This design was run with modified .lib files in place of the original ASAP7 PDK's. Gate delays, capacitances and power were changed (see the excerpt below), so these are not the results of the original ASAP7. The PDK's .lef, .gds and wire RC files are unchanged.

$ cat config.mk
export PLATFORM = asap7
export DESIGN_NAME = approx_add_pipe
export DESIGN_NICKNAME = d
export VERILOG_FILES = /design/src/rtl/approx_add_pkg.sv /design/src/rtl/approx_add_seg.sv /design/src/rtl/approx_add_pipe.sv
export SDC_FILE = /design/constraint.sdc
export NUM_CORES = 1
export LEC_CHECK = 0
export ABC_AREA = 1
export BUFFER_PORTS_ARGS = -buffer_cell BUFx3_ASAP7_75t_R
export CORE_MARGIN = 1
export CORE_UTILIZATION = 44
export CORNER = TC
export CTS_CLUSTER_DIAMETER = 5
export CTS_CLUSTER_SIZE = 16
export DETAILED_ROUTE_END_ITERATION = 10
export PLACE_DENSITY = 0.8
export SETUP_SLACK_MARGIN = 10.0
export SYNTH_ARGS = -nofsm -noshare
export SYNTH_HDL_FRONTEND = slang
export SYNTH_SLANG_ARGS = --single-unit
export TC_NLDM_LIB_FILES = /design/modified/asap7sc7p5t_AO_RVT_TT_nldm_211120.lib /design/modified/asap7sc7p5t_INVBUF_RVT_TT_nldm_220122.lib /design/modified/asap7sc7p5t_OA_RVT_TT_nldm_211120.lib /design/modified/asap7sc7p5t_SIMPLE_RVT_TT_nldm_211120.lib /design/modified/asap7sc7p5t_SEQ_RVT_TT_nldm_220123.lib
$ cat constraint.sdc
# times in ps, capacitances in fF
create_clock -name clk -period 500 [get_ports clk]
set_clock_uncertainty 15 [all_clocks]
set_input_delay 50 -clock clk [delete_from_list [all_inputs] [get_ports clk]]
set_output_delay 50 -clock clk [all_outputs]
set_load 2 [all_outputs]
$ cat src/rtl/approx_add_pkg.sv
`default_nettype none
// ============================================================================
//  Module      : approx_add_pkg
//  Description : Shared helpers for the pipelined approximate adder: stage
//                count, saturating arithmetic and the lower-part-OR
//                reference model.
//  Revision    : 1.0 - initial release
// ============================================================================
package approx_add_pkg;

    // Number of pipeline segments needed to cover w bits in seg_w-bit chunks.
    function automatic int calc_stages(input int w, input int seg_w);
        return (w + seg_w - 1) / seg_w;
    endfunction

    // Saturating add of two unsigned values, clamped to a width-bit all-ones.
    function automatic logic [63:0] sat_add(input logic [63:0] acc,
                                            input logic [63:0] inc,
                                            input int          width);
        logic [63:0] lim;
        logic [64:0] s;
        lim = (width >= 64) ? {64{1'b1}} : ((64'd1 << width) - 64'd1);
        s   = {1'b0, acc} + {1'b0, inc};
        if (s[64] || (s[63:0] > lim)) begin
            return lim;
        end
        return s[63:0];
    endfunction

    // Saturating increment by one.
    function automatic logic [63:0] sat_inc(input logic [63:0] acc,
                                            input int          width);
        return sat_add(acc, 64'd1, width);
    endfunction

    // Lower-part-OR adder: low k bits are a|b, the carry into bit k is
    // a[k-1]&b[k-1], the upper part is an exact add. Exact when k==0 or
    // approximation is disabled. Operands are zero-extended, so the result
    // width follows the operand width plus one carry bit.
    function automatic logic [63:0] loa_sum(input logic [63:0] a,
                                            input logic [63:0] b,
                                            input int          k,
                                            input logic        approx_en);
        logic [63:0] mask;
        logic [63:0] low;
        logic [63:0] c;
        if (!approx_en || (k == 0)) begin
            return a + b;
        end
        mask = (64'd1 << k) - 64'd1;
        low  = (a | b) & mask;
        c    = (a >> (k - 1)) & (b >> (k - 1)) & 64'd1;
        return (((a >> k) + (b >> k) + c) << k) | low;
    endfunction

endpackage
`default_nettype wire

$ cat src/rtl/approx_add_seg.sv
`default_nettype none
// ============================================================================
//  Module      : approx_add_seg
//  Description : Combinational SEG_W-bit segment of the approximate adder.
//                Bits flagged in i_approx_mask produce a|b and hand a&b on as
//                the carry; other bits are ordinary full adders.
//  Revision    : 1.0 - initial release
// ============================================================================
module approx_add_seg
    import approx_add_pkg::*;
#(
    parameter int SEG_W = 4
) (
    input  logic [SEG_W-1:0] i_a,
    input  logic [SEG_W-1:0] i_b,
    input  logic [SEG_W-1:0] i_approx_mask,
    input  logic             i_cin,
    output logic [SEG_W-1:0] o_sum,
    output logic             o_cout
);

    // Ripple through the segment; an approximate bit ignores its incoming
    // carry, so only the top approximate bit's a&b reaches an exact bit.
    always_comb begin
        logic w_c;
        w_c   = i_cin;
        o_sum = '0;
        for (int i = 0; i < SEG_W; i++) begin
            if (i_approx_mask[i]) begin
                o_sum[i] = i_a[i] | i_b[i];
                w_c      = i_a[i] & i_b[i];
            end else begin
                o_sum[i] = i_a[i] ^ i_b[i] ^ w_c;
                w_c      = (i_a[i] & i_b[i]) | (w_c & (i_a[i] ^ i_b[i]));
            end
        end
        o_cout = w_c;
    end

endmodule
`default_nettype wire

$ cat src/rtl/approx_add_pipe.sv
`default_nettype none
// ============================================================================
//  Module      : approx_add_pipe
//  Description : Pipelined, segmented lower-part-OR approximate adder with a
//                valid/ready stream interface and per-beat exact/approx mode.
//                Optional error monitor enabled by APPROX_ADD_ERRMON_EN.
//  Revision    : 1.0 - initial release
// ============================================================================
module approx_add_pipe
    import approx_add_pkg::*;
#(
    parameter int W     = 8,
    parameter int K     = 2,
    parameter int SEG_W = 4,
    parameter int ERR_W = 32
) (
    input  logic             clk,
    input  logic             rst,
    input  logic             in_valid,
    output logic             in_ready,
    input  logic [W-1:0]     a,
    input  logic [W-1:0]     b,
    input  logic             approx_en,
    output logic             out_valid,
    input  logic             out_ready,
    output logic [W:0]       sum,
    input  logic             err_clr,
    output logic [ERR_W-1:0] err_sum,
    output logic [W:0]       err_max,
    output logic [ERR_W-1:0] err_cnt
);

    localparam int N  = calc_stages(W, SEG_W);
    localparam int WP = N * SEG_W;

    logic              w_adv;
    logic [WP-1:0]     w_a_pad;
    logic [WP-1:0]     w_b_pad;
    logic [N-1:0]      valid_d,  valid_q;
    logic [N-1:0]      carry_d,  carry_q;
    logic [N-1:0]      approx_d, approx_q;
    logic [WP-1:0]     opa_d [N];
    logic [WP-1:0]     opa_q [N];
    logic [WP-1:0]     opb_d [N];
    logic [WP-1:0]     opb_q [N];
    logic [WP-1:0]     psum_d[N];
    logic [WP-1:0]     psum_q[N];
    logic [WP:0]       w_full;
    logic              w_unused;

    // Single global stall: every stage moves together or not at all.
    assign w_adv    = out_ready | ~valid_q[N-1];
    assign in_ready = w_adv;
    assign w_a_pad  = WP'(a);
    assign w_b_pad  = WP'(b);

    for (genvar j = 0; j < N; j++) begin : g_stage
        logic [WP-1:0]    w_a_in, w_b_in, w_s_in;
        logic             w_c_in, w_v_in, w_x_in;
        logic [SEG_W-1:0] w_mask, w_seg_s;
        logic             w_seg_c;

        if (j == 0) begin : g_first
            assign w_a_in = w_a_pad;
            assign w_b_in = w_b_pad;
            assign w_s_in = '0;
            assign w_c_in = 1'b0;
            assign w_v_in = in_valid;
            assign w_x_in = approx_en;
        end else begin : g_next
            assign w_a_in = opa_q[j-1];
            assign w_b_in = opb_q[j-1];
            assign w_s_in = psum_q[j-1];
            assign w_c_in = carry_q[j-1];
            assign w_v_in = valid_q[j-1];
            assign w_x_in = approx_q[j-1];
        end

        // Bits of this segment below K are approximated when the beat asks.
        for (genvar i = 0; i < SEG_W; i++) begin : g_mask
            assign w_mask[i] = w_x_in & ((j * SEG_W + i) < K);
        end

        approx_add_seg #(.SEG_W(SEG_W)) u_seg (
            .i_a           (w_a_in[j*SEG_W +: SEG_W]),
            .i_b           (w_b_in[j*SEG_W +: SEG_W]),
            .i_approx_mask (w_mask),
            .i_cin         (w_c_in),
            .o_sum         (w_seg_s),
            .o_cout        (w_seg_c)
        );

        // Earlier stages only ever fill bits below this segment, so OR-ing in
        // the new segment is an overlay.
        assign psum_d[j]   = w_s_in | (WP'(w_seg_s) << (j * SEG_W));
        assign opa_d[j]    = w_a_in;
        assign opb_d[j]    = w_b_in;
        assign carry_d[j]  = w_seg_c;
        assign valid_d[j]  = w_v_in;
        assign approx_d[j] = w_x_in;
    end

    // Pipeline registers, valid bits included, advance only on w_adv.
    always_ff @(posedge clk or posedge rst) begin
        if (rst) begin
            valid_q  <= '0;
            carry_q  <= '0;
            approx_q <= '0;
            for (int j = 0; j < N; j++) begin
                opa_q[j]  <= '0;
                opb_q[j]  <= '0;
                psum_q[j] <= '0;
            end
        end else if (w_adv) begin
            valid_q  <= valid_d;
            carry_q  <= carry_d;
            approx_q <= approx_d;
            for (int j = 0; j < N; j++) begin
                opa_q[j]  <= opa_d[j];
                opb_q[j]  <= opb_d[j];
                psum_q[j] <= psum_d[j];
            end
        end
    end

    // Carry into bit W lands in the padding bit when WP>W, otherwise in the
    // final carry register; either way it is bit W of w_full.
    assign w_full    = {carry_q[N-1], psum_q[N-1]};
    assign sum       = w_full[W:0];
    assign out_valid = valid_q[N-1];

    // Last-stage operands and mode are consumed before the final register.
    assign w_unused = ^{opa_q[N-1], opb_q[N-1], approx_q[N-1], w_full};

`ifdef APPROX_ADD_ERRMON_EN
    logic [W:0]       exact_d[N];
    logic [W:0]       exact_q[N];
    logic [W:0]       w_diff;
    logic [ERR_W-1:0] err_sum_d, err_sum_q;
    logic [W:0]       err_max_d, err_max_q;
    logic [ERR_W-1:0] err_cnt_d, err_cnt_q;

    assign exact_d[0] = {1'b0, a} + {1'b0, b};
    for (genvar j = 1; j < N; j++) begin : g_exact
        assign exact_d[j] = exact_q[j-1];
    end

    // Shadow exact sum travels in lockstep with the segmented pipeline.
    always_ff @(posedge clk or posedge rst) begin
        if (rst) begin
            for (int j = 0; j < N; j++) begin
                exact_q[j] <= '0;
            end
        end else if (w_adv) begin
            for (int j = 0; j < N; j++) begin
                exact_q[j] <= exact_d[j];
            end
        end
    end

    assign w_diff = (exact_q[N-1] >= sum) ? (exact_q[N-1] - sum) : (sum - exact_q[N-1]);

    // Statistics update on the output handshake; a coincident clear wins.
    always_comb begin
        err_sum_d = err_sum_q;
        err_max_d = err_max_q;
        err_cnt_d = err_cnt_q;
        if (err_clr) begin
            err_sum_d = '0;
            err_max_d = '0;
            err_cnt_d = '0;
        end else if (valid_q[N-1] && out_ready) begin
            err_sum_d = ERR_W'(sat_add(64'(err_sum_q), 64'(w_diff), ERR_W));
            if (w_diff > err_max_q) begin
                err_max_d = w_diff;
            end
            if (w_diff != '0) begin
                err_cnt_d = ERR_W'(sat_inc(64'(err_cnt_q), ERR_W));
            end
        end
    end

    // Error statistic registers.
    always_ff @(posedge clk or posedge rst) begin
        if (rst) begin
            err_sum_q <= '0;
            err_max_q <= '0;
            err_cnt_q <= '0;
        end else begin
            err_sum_q <= err_sum_d;
            err_max_q <= err_max_d;
            err_cnt_q <= err_cnt_d;
        end
    end

    assign err_sum = err_sum_q;
    assign err_max = err_max_q;
    assign err_cnt = err_cnt_q;
`else
    logic w_unused_err_clr;
    assign w_unused_err_clr = err_clr;
    assign err_sum = '0;
    assign err_max = '0;
    assign err_cnt = '0;
`endif

endmodule
`default_nettype wire

$ cat asap7_excerpts/config.mk
# Some lines of asap7/config.mk
# A value set with ?= is a default, which the design's own settings replace.
export DONT_USE_CELLS          = *x1p*_ASAP7* *xp*_ASAP7*
export DONT_USE_CELLS          += SDF* ICG*
export IO_PLACER_H             ?= M4
export IO_PLACER_V             ?= M5
export MIN_ROUTING_LAYER       ?= M2
export MIN_CLK_ROUTING_LAYER   ?= M4
export MAX_ROUTING_LAYER       ?= M7
$ cat asap7_excerpts/tech.lef
# Some lines of asap7/lef/asap7_tech_1x_201209.lef
LAYER M2
  TYPE ROUTING ;
  DIRECTION HORIZONTAL ;
  WIDTH 0.018 ;
  PITCH 0.045 0.036 ;
END M2
LAYER M3
  TYPE ROUTING ;
  DIRECTION VERTICAL ;
  PITCH 0.036 ;
  WIDTH 0.018 ;
END M3
LAYER M4
  TYPE ROUTING ;
  DIRECTION HORIZONTAL ;
  PITCH 0.048 ;
  WIDTH 0.024 ;
END M4
LAYER M5
  TYPE ROUTING ;
  DIRECTION VERTICAL ;
  PITCH 0.048 ;
  WIDTH 0.024 ;
END M5
LAYER M6
  TYPE ROUTING ;
  DIRECTION HORIZONTAL ;
  PITCH 0.064 ;
  WIDTH 0.032 ;
END M6
LAYER M7
  TYPE ROUTING ;
  DIRECTION VERTICAL ;
  PITCH 0.064 ;
  WIDTH 0.032 ;
  TYPE ROUTING ;
  DIRECTION VERTICAL ;
END M7
# Some lines of asap7/lef/asap7sc7p5t_28_R_1x_220121a.lef
SITE asap7sc7p5t
  CLASS CORE ;
  SIZE 0.054 BY 0.270 ;
END asap7sc7p5t
$ cat asap7_excerpts/setRC.tcl
# Some lines of asap7/setRC.tcl
# kohm/um and fF/um, for estimates until the routed wires are extracted.
set_layer_rc -layer M2 -resistance 4.62311E-02 -capacitance 1.84542E-01
set_layer_rc -layer M3 -resistance 3.63251E-02 -capacitance 1.53955E-01
set_layer_rc -layer M4 -resistance 2.03083E-02 -capacitance 1.89434E-01
set_layer_rc -layer M5 -resistance 1.93005E-02 -capacitance 1.71593E-01
set_layer_rc -layer M6 -resistance 1.18619E-02 -capacitance 1.76146E-01
set_layer_rc -layer M7 -resistance 1.25311E-02 -capacitance 1.47030E-01
set_wire_rc -signal -resistance 3.23151E-02 -capacitance 1.73323E-01
set_wire_rc -clock -resistance 5.13971E-02 -capacitance 1.44549E-01
$ cat asap7_excerpts/modified/cells.lib
/* modified .lib (not the original values) */
/* Excerpt of the modified library that the flow read. Cells: for some kinds of gate, the type with
   the most total area after synthesis (run 1). Some cells of the worst setup path after layout (run
   1) are included. Some of that path's arcs have their delay table, with only the index points near
   the path's slews and loads. Further tables are examples, with their first few index points only.
   All files have the units and conditions of the first. Everything else is left out. */
/* /design/modified/asap7sc7p5t_AO_RVT_TT_nldm_211120.lib (modified) */
library (asap7sc7p5t_AO_RVT_TT_nldm_211120) {
  delay_model : table_lookup;
  capacitive_load_unit (1,ff);
  leakage_power_unit : "1pW";
  time_unit : "1ps";
  voltage_unit : "1V";
  nom_voltage : 0.7;
  lu_table_template (delay_template_7x7_x1) {
    variable_1 : input_net_transition;
    variable_2 : total_output_net_capacitance;
  }
  cell (AO21x1_ASAP7_75t_R) {
    area : 0.08748;
    leakage_power () {
      value : 101.92;
    }
    pin (Y) {
      direction : output;
      function : "(A1 * A2) + (B)";
      max_capacitance : 46.08;
      timing () {
        related_pin : "A1";
        timing_sense : positive_unate;
        timing_type : combinational;
        cell_rise (delay_template_7x7_x1) {
          index_1 ("5, 10");
          index_2 ("0.72, 1.44");
          values ( \
            "23.055, 27.5802", \
            "24.587, 29.1099" \
          );
        }
      }
    }
    pin (A1) {
      direction : input;
      capacitance : 0.43926;
      rise_capacitance : 0.43926;
      fall_capacitance : 0.432508;
    }
    pin (A2) {
      direction : input;
      capacitance : 0.450316;
      rise_capacitance : 0.450316;
      fall_capacitance : 0.449992;
    }
    pin (B) {
      direction : input;
      capacitance : 0.450882;
      rise_capacitance : 0.445963;
      fall_capacitance : 0.450882;
    }
  }
}
/* /design/modified/asap7sc7p5t_INVBUF_RVT_TT_nldm_220122.lib (modified) */
library (asap7sc7p5t_INVBUF_RVT_TT_nldm_211120) {
  lu_table_template (delay_template_7x7_x1) {
    variable_1 : input_net_transition;
    variable_2 : total_output_net_capacitance;
  }
  power_lut_template (power_template_7x7_x1) {
    variable_1 : input_transition_time;
    variable_2 : total_output_net_capacitance;
  }
  cell (BUFx2_ASAP7_75t_R) {
    area : 0.0729;
    leakage_power () {
      value : 155.526;
    }
    pin (Y) {
      direction : output;
      function : "A";
      max_capacitance : 92.16;
      internal_power () {
        related_pin : "A";
        rise_power (power_template_7x7_x1) {
          index_1 ("5, 10");
          index_2 ("1.44, 2.88");
          values ( \
            "0.1008, 0.10562", \
            "0.0986858, 0.103106" \
          );
        }
      }
    }
    pin (A) {
      direction : input;
      capacitance : 0.491537;
      rise_capacitance : 0.491537;
      fall_capacitance : 0.491492;
    }
  }
  cell (BUFx3_ASAP7_75t_R) {
    area : 0.08748;
    pin (Y) {
      direction : output;
      function : "A";
      max_capacitance : 92.16;
      timing () {
        related_pin : "A";
        timing_sense : positive_unate;
        timing_type : combinational;
        cell_fall (delay_template_7x7_x1) {
          index_1 ("40, 80, 160, 320");
          index_2 ("1.44, 2.88");
          values ( \
            "44.6012, 48.281", \
            "58.1472, 62.106", \
            "76.6667, 81.1709", \
            "101.744, 106.948" \
          );
        }
      }
    }
    pin (A) {
      direction : input;
      capacitance : 0.579223;
      rise_capacitance : 0.579223;
      fall_capacitance : 0.579201;
    }
  }
  cell (INVx1_ASAP7_75t_R) {
    area : 0.04374;
    leakage_power () {
      value : 92.5974;
    }
    pin (Y) {
      direction : output;
      function : "!A";
      max_capacitance : 46.08;
    }
    pin (A) {
      direction : input;
      capacitance : 0.570334;
      rise_capacitance : 0.570334;
      fall_capacitance : 0.570075;
    }
  }
  cell (INVx5_ASAP7_75t_R) {
    area : 0.10206;
    pin (Y) {
      direction : output;
      function : "!A";
      max_capacitance : 184.32;
      timing () {
        related_pin : "A";
        timing_sense : negative_unate;
        timing_type : combinational;
        cell_fall (delay_template_7x7_x1) {
          index_1 ("40, 80, 160");
          index_2 ("11.52, 23.04");
          values ( \
            "33.3892, 47.3317", \
            "44.4937, 63.7766", \
            "59.0898, 85.8168" \
          );
        }
      }
    }
    pin (A) {
      direction : input;
      capacitance : 2.67489;
      rise_capacitance : 2.67439;
      fall_capacitance : 2.67489;
    }
  }
}
/* /design/modified/asap7sc7p5t_OA_RVT_TT_nldm_211120.lib (modified) */
library (asap7sc7p5t_OA_RVT_TT_nldm_211120) {
  lu_table_template (delay_template_7x7_x1) {
    variable_1 : input_net_transition;
    variable_2 : total_output_net_capacitance;
  }
  cell (OAI21x1_ASAP7_75t_R) {
    area : 0.11664;
    leakage_power () {
      value : 124.676;
    }
    pin (Y) {
      direction : output;
      function : "(!A1 * !A2) + (!B)";
      max_capacitance : 46.08;
      timing () {
        related_pin : "A1";
        timing_sense : negative_unate;
        timing_type : combinational;
        cell_rise (delay_template_7x7_x1) {
          index_1 ("5, 10, 20");
          index_2 ("0.72, 1.44, 2.88");
          values ( \
            "12.9145, 16.4767, 23.5465", \
            "14.8107, 18.4088, 25.5231", \
            "18.744, 22.5287, 29.6679" \
          );
        }
      }
    }
    pin (A1) {
      direction : input;
      capacitance : 1.05678;
      rise_capacitance : 1.05678;
      fall_capacitance : 1.0422;
    }
    pin (A2) {
      direction : input;
      capacitance : 0.904872;
      rise_capacitance : 0.904872;
      fall_capacitance : 0.904801;
    }
    pin (B) {
      direction : input;
      capacitance : 1.18816;
      rise_capacitance : 1.18612;
      fall_capacitance : 1.18816;
    }
  }
}
/* /design/modified/asap7sc7p5t_SIMPLE_RVT_TT_nldm_211120.lib (modified) */
library (asap7sc7p5t_SIMPLE_RVT_TT_nldm_211120) {
  lu_table_template (delay_template_7x7_x1) {
    variable_1 : input_net_transition;
    variable_2 : total_output_net_capacitance;
  }
  power_lut_template (power_template_7x7_x1) {
    variable_1 : input_transition_time;
    variable_2 : total_output_net_capacitance;
  }
  cell (FAx1_ASAP7_75t_R) {
    area : 0.20412;
    leakage_power () {
      value : 350.112;
    }
    pin (CON) {
      direction : output;
      function : "(!A * !B) + (!A * !CI) + (!B * !CI)";
      max_capacitance : 46.08;
      timing () {
        related_pin : "A";
        timing_sense : negative_unate;
        timing_type : combinational;
        cell_rise (delay_template_7x7_x1) {
          index_1 ("5, 10, 20");
          index_2 ("0.72, 1.44");
          values ( \
            "22.1494, 28.6468", \
            "23.9944, 30.5538", \
            "27.2957, 33.8469" \
          );
        }
      }
    }
    pin (SN) {
      direction : output;
      function : "(A * B * !CI) + (A * !B * CI) + (!A * B * CI) + (!A * !B * !CI)";
      max_capacitance : 46.08;
    }
    pin (A) {
      direction : input;
      capacitance : 1.55292;
      rise_capacitance : 1.5498;
      fall_capacitance : 1.55292;
    }
    pin (B) {
      direction : input;
      capacitance : 1.6972;
      rise_capacitance : 1.69648;
      fall_capacitance : 1.6972;
    }
    pin (CI) {
      direction : input;
      capacitance : 1.27029;
      rise_capacitance : 1.26845;
      fall_capacitance : 1.27029;
    }
  }
  cell (NAND2x1_ASAP7_75t_R) {
    area : 0.08748;
    leakage_power () {
      value : 79.3749;
    }
    pin (Y) {
      direction : output;
      function : "(!A) + (!B)";
      max_capacitance : 46.08;
      timing () {
        related_pin : "A";
        timing_sense : negative_unate;
        timing_type : combinational;
        cell_rise (delay_template_7x7_x1) {
          index_1 ("5, 10");
          index_2 ("0.72, 1.44");
          values ( \
            "13.3865, 17.2103", \
            "15.5993, 19.5487" \
          );
        }
      }
    }
    pin (A) {
      direction : input;
      capacitance : 0.960478;
      rise_capacitance : 0.960478;
      fall_capacitance : 0.925352;
    }
    pin (B) {
      direction : input;
      capacitance : 0.960621;
      rise_capacitance : 0.959178;
      fall_capacitance : 0.960621;
    }
  }
  cell (NOR2x1_ASAP7_75t_R) {
    area : 0.08748;
    leakage_power () {
      value : 99.296;
    }
    pin (Y) {
      direction : output;
      function : "(!A * !B)";
      max_capacitance : 46.08;
      internal_power () {
        related_pin : "B";
        rise_power (power_template_7x7_x1) {
          index_1 ("5, 10");
          index_2 ("0.72, 1.44");
          values ( \
            "0.127725, 0.130229", \
            "0.123676, 0.127528" \
          );
        }
      }
    }
    pin (A) {
      direction : input;
      capacitance : 0.841142;
      rise_capacitance : 0.809544;
      fall_capacitance : 0.841142;
    }
    pin (B) {
      direction : input;
      capacitance : 0.854431;
      rise_capacitance : 0.854431;
      fall_capacitance : 0.852356;
    }
  }
  cell (NOR2x2_ASAP7_75t_R) {
    area : 0.1458;
    pin (Y) {
      direction : output;
      function : "(!A * !B)";
      max_capacitance : 92.16;
      timing () {
        related_pin : "A";
        timing_sense : negative_unate;
        timing_type : combinational;
        cell_rise (delay_template_7x7_x1) {
          index_1 ("20, 40, 80, 160");
          index_2 ("11.52, 23.04");
          values ( \
            "41.7212, 69.6481", \
            "48.3248, 76.2723", \
            "59.8906, 89.6639", \
            "76.2195, 112.208" \
          );
        }
      }
    }
    pin (A) {
      direction : input;
      capacitance : 1.62186;
      rise_capacitance : 1.56462;
      fall_capacitance : 1.62186;
    }
    pin (B) {
      direction : input;
      capacitance : 1.7227;
      rise_capacitance : 1.7227;
      fall_capacitance : 1.71656;
    }
  }
  cell (OR3x1_ASAP7_75t_R) {
    area : 0.08748;
    leakage_power () {
      value : 115.58;
    }
    pin (Y) {
      direction : output;
      function : "(A) + (B) + (C)";
      max_capacitance : 46.08;
      timing () {
        related_pin : "A";
        timing_sense : positive_unate;
        timing_type : combinational;
        cell_rise (delay_template_7x7_x1) {
          index_1 ("5, 10, 20");
          index_2 ("0.72, 1.44, 2.88");
          values ( \
            "13.3047, 16.365, 22.1807", \
            "14.9804, 18.0349, 23.8598", \
            "17.8554, 20.9173, 26.7486" \
          );
        }
      }
    }
    pin (A) {
      direction : input;
      capacitance : 0.508698;
      rise_capacitance : 0.508698;
      fall_capacitance : 0.506894;
    }
    pin (B) {
      direction : input;
      capacitance : 0.475633;
      rise_capacitance : 0.465899;
      fall_capacitance : 0.475633;
    }
    pin (C) {
      direction : input;
      capacitance : 0.475879;
      rise_capacitance : 0.465237;
      fall_capacitance : 0.475879;
    }
  }
  cell (TIEHIx1_ASAP7_75t_R) {
    area : 0.04374;
    leakage_power () {
      value : 1.2451;
    }
    pin (H) {
      direction : output;
      function : "1";
    }
  }
  cell (XOR2x2_ASAP7_75t_R) {
    area : 0.16038;
    leakage_power () {
      value : 315.869;
    }
    pin (Y) {
      direction : output;
      function : "(A * !B) + (!A * B)";
      max_capacitance : 92.16;
      timing () {
        related_pin : "A";
        timing_sense : positive_unate;
        timing_type : combinational;
        when : "!B";
        cell_rise (delay_template_7x7_x1) {
          index_1 ("5, 10, 20");
          index_2 ("1.44, 2.88, 5.76");
          values ( \
            "22.3974, 26.1959, 32.7059", \
            "23.5703, 27.3662, 33.8761", \
            "25.7451, 29.5233, 36.0105" \
          );
        }
      }
    }
    pin (A) {
      direction : input;
      capacitance : 0.663003;
      rise_capacitance : 0.604186;
      fall_capacitance : 0.663003;
    }
    pin (B) {
      direction : input;
      capacitance : 0.699862;
      rise_capacitance : 0.699862;
      fall_capacitance : 0.694323;
    }
  }
}
/* /design/modified/asap7sc7p5t_SEQ_RVT_TT_nldm_220123.lib (modified) */
library (asap7sc7p5t_SEQ_RVT_TT_nldm_220123) {
  lu_table_template (delay_template_7x7) {
    variable_1 : input_net_transition;
    variable_2 : total_output_net_capacitance;
  }
  power_lut_template (passive_power_template_7x1) {
    variable_1 : input_transition_time;
  }
  cell (DFFASRHQNx1_ASAP7_75t_R) {
    area : 0.37908;
    leakage_power () {
      value : 479.001;
    }
    pin (QN) {
      direction : output;
      function : "IQN";
      max_capacitance : 46.08;
      timing () {
        related_pin : "CLK";
        timing_sense : non_unate;
        timing_type : rising_edge;
        cell_fall (delay_template_7x7) {
          index_1 ("20, 40, 80, 160");
          index_2 ("2.88, 5.76");
          values ( \
            "91.8289, 108.887", \
            "99.0269, 116.09", \
            "109.467, 126.535", \
            "123.704, 140.772" \
          );
        }
      }
    }
    pin (CLK) {
      direction : input;
      capacitance : 0.379577;
      rise_capacitance : 0.379577;
      fall_capacitance : 0.378099;
      internal_power () {
        when : "(!D * !RESETN * !SETN * !QN)";
        rise_power (passive_power_template_7x1) {
          index_1 ("5, 10");
          values ( \
            "0.221622, 0.21921" \
          );
        }
      }
    }
    pin (D) {
      direction : input;
      capacitance : 0.460577;
      rise_capacitance : 0.460577;
      fall_capacitance : 0.458179;
    }
    pin (RESETN) {
      direction : input;
      capacitance : 0.606628;
      rise_capacitance : 0.606628;
      fall_capacitance : 0.604606;
    }
    pin (SETN) {
      direction : input;
      capacitance : 0.885149;
      rise_capacitance : 0.883337;
      fall_capacitance : 0.885149;
    }
    ff (IQN,IQNN) {
      clear : "!SETN";
      clocked_on : "CLK";
      next_state : "!D";
      preset : "!RESETN";
    }
  }
}
# results with the modified .lib
Cells and area after synthesis (run 1), for the excerpt's cell types
instances and area
  library cell     number  total area (µm²)
  DFFASRHQNx1      24      9.098
  BUFx2            73      5.322
  NOR2x1           19      1.662
  FAx1             6       1.225
  INVx1            26      1.137
  AO21x1           12      1.050
  OAI21x1          4       0.467
  OR3x1            3       0.262
  NAND2x1          2       0.175
  XOR2x2           1       0.160
  NOR2x2           1       0.146
  INVx5            1       0.102
  BUFx3            1       0.087
  TIEHIx1          1       0.044
  other types (9)  16      1.910
  total            190     22.847

Worst setup path after layout (run 1), arc by arc
Loads are pin plus wire capacitance. Wire resistance can move a delay away from a plain table lookup.

start of the path
  kind = reg-to-output
  clock arrival at the launching flip-flop = 72.6 ps

arcs
  library cell  timing arc  transitions   input wire delay (ps)  input transition (ps)  fanout  output load (fF)  arc delay (ps)  arrival at the output (ps)
  DFFASRHQNx1   CLK -> QN   rise -> fall  0.0                    48.5                   5       4.15              108.5           181.2
  NOR2x2        A -> Y      fall -> rise  0.4                    61.3                   25      21.17             77.5            259.0
  INVx5         A -> Y      rise -> fall  2.1                    130.0                  21      16.42             61.2            322.3
  BUFx3         A -> Y      fall -> fall  4.8                    85.7                   1       2.12              61.3            388.4

at the end point
  arrival time = 388.6 ps
  required time = 435.0 ps
  setup slack = 46.4 ps

# results with the modified .lib
==> results of run 1 <==
sequential cells by signal, summed over array words and instances, names as in the netlist:
name	flops
valid_q	2
g_stage.w_a_in	4
carry_q	2
g_stage.w_b_in	4
sum	8
g_stage.w_s_in	4
cells in the final DEF, fill, tap and decap left out, types with 2 or more instances in the layout:
cell type / instances
TIELOx1: 73
BUFx3: 31
INVx1: 26
DFFASRHQNx1: 24
TIEHIx1: 24
NOR2x1: 19
BUFx2: 18
AO21x1: 12
AO21x2: 8
FAx1: 6
OAI21x1: 4
OR3x1: 3
NAND2x1: 2
cells by family (layout without fill, tap and decap cells):
family	after synthesis	in the layout	synth area share
AO/OA/AOI/OAI	25	25	0.108
XOR/XNOR	1	1	0.00702
adder cells (fa/ha/maj)	7	7	0.0593
buffers and inverters	104	76	0.314
flip-flops	24	24	0.398
other	2	97	0.00383
AND/OR/NAND/NOR	27	27	0.109
per-layer routing:
layer,vias up,routed length [um],GRT usage,share of wire
M1,520,-,-,-
M2,658,118,0.100,0.32
M3,134,170,0.101,0.46
M4,67,37,0.0214,0.10
M5,0,45,0.0437,0.12
M6,0,0,0,0
M7,-,0,0,0
final cells by class:
class	instances	area [um2]	area share
sequential	24	9.10	0.342
multi-input combinational	60	6.49	0.244
tie	97	4.24	0.159
timing repair buffer	46	3.81	0.143
tap	52	1.52	0.0570
inverter	27	1.24	0.0466
clock buffer	3	0.219	0.00822
metrics by stage:
stage                     setup slack, ps  utilization  hold WS (ps)  power (mW)  std cells
after CTS                            44.1        0.530         0.706       0.139        308
final                                46.4        0.532          5.59       0.137        309
after global placement               77.0        0.506          58.6       0.119        291
after detailed placement             67.1        0.506          60.0       0.121        291
after global routing                 21.2        0.532          3.31       0.145        309
after floorplan                      94.0            -          44.3       0.113        285
power breakdown:
| group | switching [mW] | internal [mW] | leakage (nW) |
|---|---|---|---|
| sequential | 0.00566 | 0.0545 | 7.02 |
| combinational | 0.0378 | 0.0224 | 11.0 |
| clock | 0.0131 | 0.00359 | 0.233 |
| total | 0.0566 | 0.0805 | 18.2 |
path summary, 6_finish.rpt:
check	start	to	slack [ps]	depth (start not counted)
max	valid_q[1]$_DFFE_PP0P_	in_ready	46	3
min	b[0]	g_stage[1].w_s_in[0]$_DFFE_PP0P_	6	4
max reg2reg	g_stage[1].w_b_in[4]$_DFFE_PP0P_	sum[7]$_DFFE_PP0P_	66	10
min reg2reg	valid_q[0]$_DFFE_PP0P_	valid_q[1]$_DFFE_PP0P_	59	1
max in group asynchronous	rst	g_stage[1].w_s_in[2]$_DFFE_PP0P_	407	2
min in group asynchronous	rst	carry_q[1]$_DFFE_PP0P_	17	2
critical path: stages (launching register included):
cell and delay, ps:
DFFASRHQNx1 109, NOR2x2 78, INVx5 61, BUFx3 61
==> flow_metrics.py, run 1 <==
metrics = {
    "sta": {
        "fin_crit_sh": 0.907,
        "layout_min_cycle_time_ps": 454,
        "setup_viol": 0,
        "hold_viol_final": 0,
        "maxSlewViolCount": 0,
        "setup_tns_ps": 0,
        "worstMarginPinSlew_ps": 258,
        "rsz0062_at_grt": "false",
        "fmax_mhz": 2200,
        "slew_headroom": 0.193,
    },
    "grt": {
        "overflow": 0,
        "grt.total_usage": 0.0537,
        "grt_max_degree": 26,
        "grt_first_pass_wirelength_um": 580,
        "grt_pass1_vias": 1347,
    },
    "power": {
        "power_leakage_nw": 18.2,
        "power_density_mw_per_mm2": 5150,
        "ir_drop_v": 0.000974,
    },
    "final_layout": {
        "diodes": 0,
        "syn2layout_area_growth_pct": 16.5,
        "nNetsFinal": 287,
        "design_area_um2": 26.6,
        "fill_cells": 301,
        "drive_gt1_frac": 0.241,
    },
    "job": {
        "cap_violations": 0,
    },
    "logic_synthesis": {
        "synth_cell_types": 23,
        "async_flop_share": 1.00,
        "yosysWarnings": 1,
        "yosysMostFrequentCell": "BUFx2",
        "synth_top_cell_by_area": "DFFASRHQNx1",
        "netlist.area_leader.share": 0.398,
        "syn_inst": 190,
        "yosys_most_used_dff": "DFFASRHQNx1",
        "synth-seq-cells": 24,
        "ys_top_cells_by_count": "BUFx2, INVx1, DFFASRHQNx1",
        "syn_area_um2": 22.8,
        "syn_area_per_cell_um2": 0.120,
        "yosysSeqAreaShare": 0.398,
        "ys_top_cells_by_area": "DFFASRHQNx1, BUFx2, NOR2x1, FAx1, INVx1",
    },
    "floorplan": {
        "placementRows": 26,
        "die_area_um2": 84.7,
        "io_pins": 106,
        "die_h_um": 9.21,
        "die_x_um": 9.21,
        "initial_core_util": 0.457,
        "core_um2": 50.0,
    },
    "clock_network": {
        "numClockSinks": 24,
        "clkSlewWorstSetupHoldPaths_ps": 49,
        "cts_htree_levels": 1,
        "postCtsHoldBufs": 14,
        "cts_tree": "done",
        "cts-root-buf": "BUFx2",
        "numCtsBuffers": 3,
        "cts_buffer_depth": 2,
        "cts.repair.resized": 0,
        "worstSkewPairLatency_ps": 73,
        "post-cts-setup-buffer-count": 0,
    },
    "drt": {
        "first_iter_violations": 15,
        "vias_per_cell": 4.46,
        "vias": 1379,
        "post_drt_wl_per_cell_um": 1.20,
        "routed_wl_um": 371,
        "drcViolationCount": 0,
        "drt-pass1-iter-count": 2,
        "ant_nets": 0,
    },
    "placement": {
        "placed_area_um2": 25.3,
        "place_congestion": 0.486,
        "numPortBuffers": 31,
        "dp_hpwl_um": 310,
    },
    "run_status": {
        "status": "complete, no violations",
    },
    "setup_path": {
        "path_max_fanout": 25,
        "crit_required_ps": 435,
        "path_class": "reg2out",
        "worstSetupStartpointType": "flop",
        "cp-end-kind": "primary output",
        "arrival_ps": 389,
    },
    "hold_path": {
        "hold_path_class": "in2reg",
    },
}
Power figures use the tool's default switching activity.
==> inputs of run 2 (changes only) <==
--- a/config.mk
+++ b/config.mk
@@ -8,12 +8,12 @@
 export ABC_AREA = 1
 export BUFFER_PORTS_ARGS = -buffer_cell BUFx3_ASAP7_75t_R
 export CORE_MARGIN = 1
-export CORE_UTILIZATION = 44
+export CORE_UTILIZATION = 45
 export CORNER = TC
 export CTS_CLUSTER_DIAMETER = 5
 export CTS_CLUSTER_SIZE = 16
 export DETAILED_ROUTE_END_ITERATION = 10
-export PLACE_DENSITY = 0.8
+export PLACE_DENSITY = 0.81
 export SETUP_SLACK_MARGIN = 10.0
 export SYNTH_ARGS = -nofsm -noshare
 export SYNTH_HDL_FRONTEND = slang
# results with the modified .lib
==> flow_metrics.py, run 2 (synthesis gave the netlist of run 1 again) <==
metrics = {
    "setup_path": {
        "path_max_fanout": 25,
        "arrival_ps": 393,
        "path_class": "reg2out",
        "crit_required_ps": 435,
        "r2r-start": "g_stage[1].w_b_in[4]$_DFFE_PP0P_",
        "cp-startpoint": "valid_q[1]$_DFFE_PP0P_",
        "worstSetupStartpointType": "flop",
        "cp-end-kind": "primary output",
    },
    "clock_network": {
        "cts_htree_levels": 1,
        "post-cts-setup-buffer-count": 0,
        "cts_tree": "done",
        "clkSlewWorstSetupHoldPaths_ps": 54,
        "cts-root-buf": "BUFx2",
        "worstSkewPairLatency_ps": 75,
        "numClockSinks": 24,
        "cts_buffer_depth": 2,
        "numCtsBuffers": 3,
    },
    "drt": {
        "drcViolationCount": 0,
        "first_iter_violations": 23,
        "vias": 1364,
        "vias_per_cell": 4.40,
        "dr_wl_m4_um": 31,
        "routed_wl_um": 374,
        "m3_length_um": 174,
        "wl_m2_um": 127,
        "post_drt_wl_per_cell_um": 1.21,
        "drt-pass1-iter-count": 2,
        "ant_nets": 0,
    },
    "final_layout": {
        "mostFrequentLayoutCells": "TIELOx1, BUFx3, INVx1",
        "postLayoutCoreUtil": 0.539,
        "drive_gt1_frac": 0.244,
        "diodes": 0,
        "syn2layout_area_growth_pct": 17.2,
        "multi_input_area_um2": 6.49,
        "largest_reg_flops": 8,
        "fill_cells": 313,
        "nNetsFinal": 287,
        "final_common_cell": "TIELOx1",
        "regArea_um2": 9.10,
    },
    "floorplan": {
        "initial_core_util": 0.460,
        "die_x_um": 9.13,
        "placementRows": 26,
        "die_h_um": 9.13,
        "core_um2": 49.7,
        "die_area_um2": 83.3,
        "io_pins": 106,
    },
    "power": {
        "power_leakage_nw": 18.5,
        "power_density_mw_per_mm2": 5320,
        "ir_drop_v": 0.00110,
        "p_total_mw": 0.142,
    },
    "run_status": {
        "status": "complete, no violations",
    },
    "sta": {
        "whs_ps": 5.28,
        "slew_headroom": 0.196,
        "setup_tns_ps": 0,
        "setup_viol": 0,
        "worstMarginPinSlew_ps": 257,
        "maxSlewViolCount": 0,
        "rsz0062_at_grt": "false",
        "fmax_mhz": 2180,
        "hold_viol_final": 0,
        "layout_min_cycle_time_ps": 458,
        "fin_crit_sh": 0.916,
        "worst_slack_ps": 42.2,
    },
    "placement": {
        "place_congestion": 0.477,
        "dp_hpwl_um": 311,
        "numPortBuffers": 31,
        "post-place-ws_ps": 73.2,
    },
    "hold_path": {
        "hold_path_startpoint": "b[0]",
        "hold_path_class": "in2reg",
    },
    "grt": {
        "grt_max_degree": 26,
        "grt_first_pass_wirelength_um": 603,
        "overflow": 0,
        "grt_pass1_vias": 1379,
        "grt.total_usage": 0.0553,
    },
    "job": {
        "cap_violations": 0,
    },
}
==> run 2: cell count changes in the layout (fill, tap and decap cells not counted), sizes merged <==
cell / previous run / this run
BUF: 49 / 50
==> run 2: power breakdown <==
group,internal (mW),switching (mW),total (mW)
registers,0.0545,0.00579,0.0603
logic,0.0224,0.0378,0.0602
clock network,0.00746,0.0144,0.0219
==> run 2: worst max-delay path, stage by stage, from the launching register on <==
cell and delay [ps]:
DFFASRHQNx1 110, NOR2x2 78, INVx5 63, BUFx3 61
==> run 2: stage by stage <==
stage	area (um2)	std cells
floorplan	27.0	285
global placement	25.3	291
detailed placement	25.3	291
CTS	26.8	310
global route	26.8	310
finish	26.8	310
==> run 2: what timing repair did <==
item,in CTS,in global routing
endpoints found under the hold margin,13,0
gates resized for setup,0,0
hold buffers,15,0
==> run 2: final cells by class <==
type / count / share of cell area
Clock buffer: 4 / 0.0147
Inverter: 27 / 0.0463
Multi-Input combinational cell: 60 / 0.242
Sequential cell: 24 / 0.340
Tap cell: 52 / 0.0566
Tie cell: 97 / 0.158
Timing Repair Buffer: 46 / 0.142
==> run 2: worst paths after layout <==
path | end | slack [ps] | depth (start not counted)
worst max-delay path | in_ready | 42 | 3
worst min-delay path | g_stage[1].w_s_in[0]$_DFFE_PP0P_ | 5 | 4
worst max register to register | sum[7]$_DFFE_PP0P_ | 70 | 10
worst min register to register | valid_q[1]$_DFFE_PP0P_ | 58 | 1
max in group asynchronous | sum[0]$_DFFE_PP0P_ | 410 | 2
min in group asynchronous | sum[7]$_DFFE_PP0P_ | 13 | 2
==> run 2: layer usage <==
metal / global-route usage / vias to the layer above / part of all wire
M2: 0.108 / 654 / 0.34
M4: 0.0211 / 69 / 0.083
M5: 0.0400 / 0 / 0.11
M6: 0 / 0 / 0
M7: 0 / - / 0
M1: - / 521 / -
M3: 0.104 / 120 / 0.47
==> inputs of run 3 (changes only) <==
--- a/config.mk
+++ b/config.mk
@@ -7,13 +7,12 @@
 export LEC_CHECK = 0
 export ABC_AREA = 1
 export BUFFER_PORTS_ARGS = -buffer_cell BUFx3_ASAP7_75t_R
-export CORE_MARGIN = 1
 export CORE_UTILIZATION = 45
 export CORNER = TC
 export CTS_CLUSTER_DIAMETER = 5
 export CTS_CLUSTER_SIZE = 16
 export DETAILED_ROUTE_END_ITERATION = 10
-export PLACE_DENSITY = 0.81
+export PLACE_DENSITY_LB_ADDON = 0.1
 export SETUP_SLACK_MARGIN = 10.0
 export SYNTH_ARGS = -nofsm -noshare
 export SYNTH_HDL_FRONTEND = slang
# results with the modified .lib
==> flow_metrics.py, run 3 (synthesis gave the netlist of run 1 again) <==
metrics = {
    "run_status": {
        "status": "complete, no violations",
    },
    "sta": {
        "fmax_mhz": 2160,
        "setup_tns_ps": 0,
        "fin_crit_sh": 0.925,
        "maxSlewViolCount": 0,
        "worstMarginPinSlew_ps": 260,
        "layout_min_cycle_time_ps": 462,
        "hold_viol_final": 0,
        "setup_viol": 0,
        "slew_headroom": 0.186,
        "rsz0062_at_grt": "false",
    },
    "drt": {
        "first_iter_violations": 9,
        "drcViolationCount": 0,
        "routed_wl_um": 366,
        "vias": 1398,
        "post_drt_wl_per_cell_um": 1.17,
        "drt-pass1-iter-count": 2,
        "vias_per_cell": 4.48,
        "ant_nets": 0,
    },
    "job": {
        "cap_violations": 0,
    },
    "setup_path": {
        "path_max_fanout": 25,
        "path_class": "reg2out",
        "crit_chain": "NOR2x2 > INVx5 > BUFx3",
        "crit_slowest_cell": "DFFASRHQNx1",
        "arrival_ps": 397,
        "crit_required_ps": 435,
        "cp_slowest_stage_delay_ps": 111,
        "worst_path_dominant_cell_family": "buffers and inverters",
        "cp-end-kind": "primary output",
        "worstSetupStartpointType": "flop",
        "critPathBufInv": 2,
    },
    "power": {
        "p_total_mw": 0.140,
        "ir_drop_v": 0.00109,
        "power_leakage_nw": 18.5,
        "power_density_mw_per_mm2": 5210,
    },
    "final_layout": {
        "diodes": 0,
        "mostFrequentLayoutCells": "TIELOx1, BUFx3, INVx1",
        "fin_cells": 312,
        "design_area_um2": 26.8,
        "largest_reg_flops": 8,
        "regArea_um2": 9.10,
        "postLayoutCoreUtil": 0.540,
        "syn2layout_area_growth_pct": 17.4,
        "final_common_cell": "TIELOx1",
        "multi_input_area_um2": 6.49,
        "nNetsFinal": 289,
        "drive_gt1_frac": 0.250,
        "fill_cells": 331,
    },
    "clock_network": {
        "clkSlewWorstSetupHoldPaths_ps": 60,
        "post-cts-setup-buffer-count": 0,
        "numClockSinks": 24,
        "cts_buffer_depth": 2,
        "worstSkewPairLatency_ps": 77,
        "cts_tree": "done",
        "cts-root-buf": "BUFx2",
        "cts_htree_levels": 1,
        "numCtsBuffers": 3,
        "cts.repair.resized": 0,
    },
    "floorplan": {
        "io_pins": 106,
        "die_x_um": 9.13,
        "core_um2": 49.7,
        "initial_core_util": 0.460,
        "placementRows": 26,
        "die_area_um2": 83.3,
        "die_h_um": 9.13,
    },
    "grt": {
        "grt.total_usage": 0.0578,
        "grt_max_degree": 26,
        "grt_first_pass_wirelength_um": 625,
        "grt_pass1_vias": 1436,
        "overflow": 0,
    },
    "placement": {
        "numPortBuffers": 31,
        "placed_area_um2": 25.3,
        "place_inst": 291,
        "dp_hpwl_um": 296,
        "place_congestion": 0.497,
    },
    "hold_path": {
        "hold_path_class": "in2reg",
    },
}
[run 3: final cells by class]
| cell class | count | area share |
|---|---|---|
| repair buffers | 48 | 0.147 |
| multi-input cells | 60 | 0.242 |
| clock buffers | 3 | 0.00815 |
| inverters | 27 | 0.0462 |
| tie cells | 97 | 0.158 |
| clock inverters | 1 | 0.00272 |
| well taps | 52 | 0.0565 |
| flip-flops and latches | 24 | 0.339 |
[run 3: power by group]
group / switching, mW / internal [mW]
clock network: 0.0153 / 0.00411
logic: 0.0377 / 0.0225
registers: 0.00563 / 0.0545
[run 3: worst reg2reg max path, stage by stage, from the launching register on]
cell,delay (ps)
DFFASRHQNx1,90
INVx1,27
FAx1,31
INVx1,28
FAx1,30
INVx1,29
FAx1,30
INVx1,28
FAx1,56
NOR2x1,19
AO21x1,28
[run 3: final timing paths]
kind / start / endpoint / slack, ps / cells after the start
worst min-delay path: out_ready / g_stage[1].w_s_in[3]$_DFFE_PP0P_ / 5 / 4
worst min register to register: valid_q[0]$_DFFE_PP0P_ / valid_q[1]$_DFFE_PP0P_ / 56 / 1
worst max register to register: g_stage[1].w_b_in[4]$_DFFE_PP0P_ / sum[7]$_DFFE_PP0P_ / 72 / 10
min in group asynchronous: rst / g_stage[1].w_a_in[7]$_DFFE_PP0P_ / 11 / 2
worst max-delay path: valid_q[1]$_DFFE_PP0P_ / in_ready / 38 / 3
max in group asynchronous: rst / g_stage[1].w_s_in[2]$_DFFE_PP0P_ / 410 / 2
[run 3: what timing repair did]
| item | in CTS | in global routing |
|---|---|---|
| endpoints found under the hold margin | 13 | 1 |
| hold buffers | 16 | 1 |
| setup endpoints to repair | 0 | 0 |
[run 3: stage by stage]
stage	hold slack (ps)	setup slack, ps
after detailed placement	57.5	75.4
final	4.94	37.7
after global routing	1.17	12.8
after global placement	59.1	75.7
after floorplan	44.3	94.0
after CTS	1.90	33.8
[run 3: routing by layer]
| layer | vias up | GRT usage | wire length (um) |
|---|---|---|---|
| M6 | 0 | 0 | 0 |
| M4 | 52 | 0.0249 | 39 |
| M5 | 0 | 0.0435 | 39 |
| M2 | 697 | 0.120 | 136 |
| M1 | 525 | - | - |
| M3 | 124 | 0.0995 | 150 |
| M7 | - | 0 | 0 |
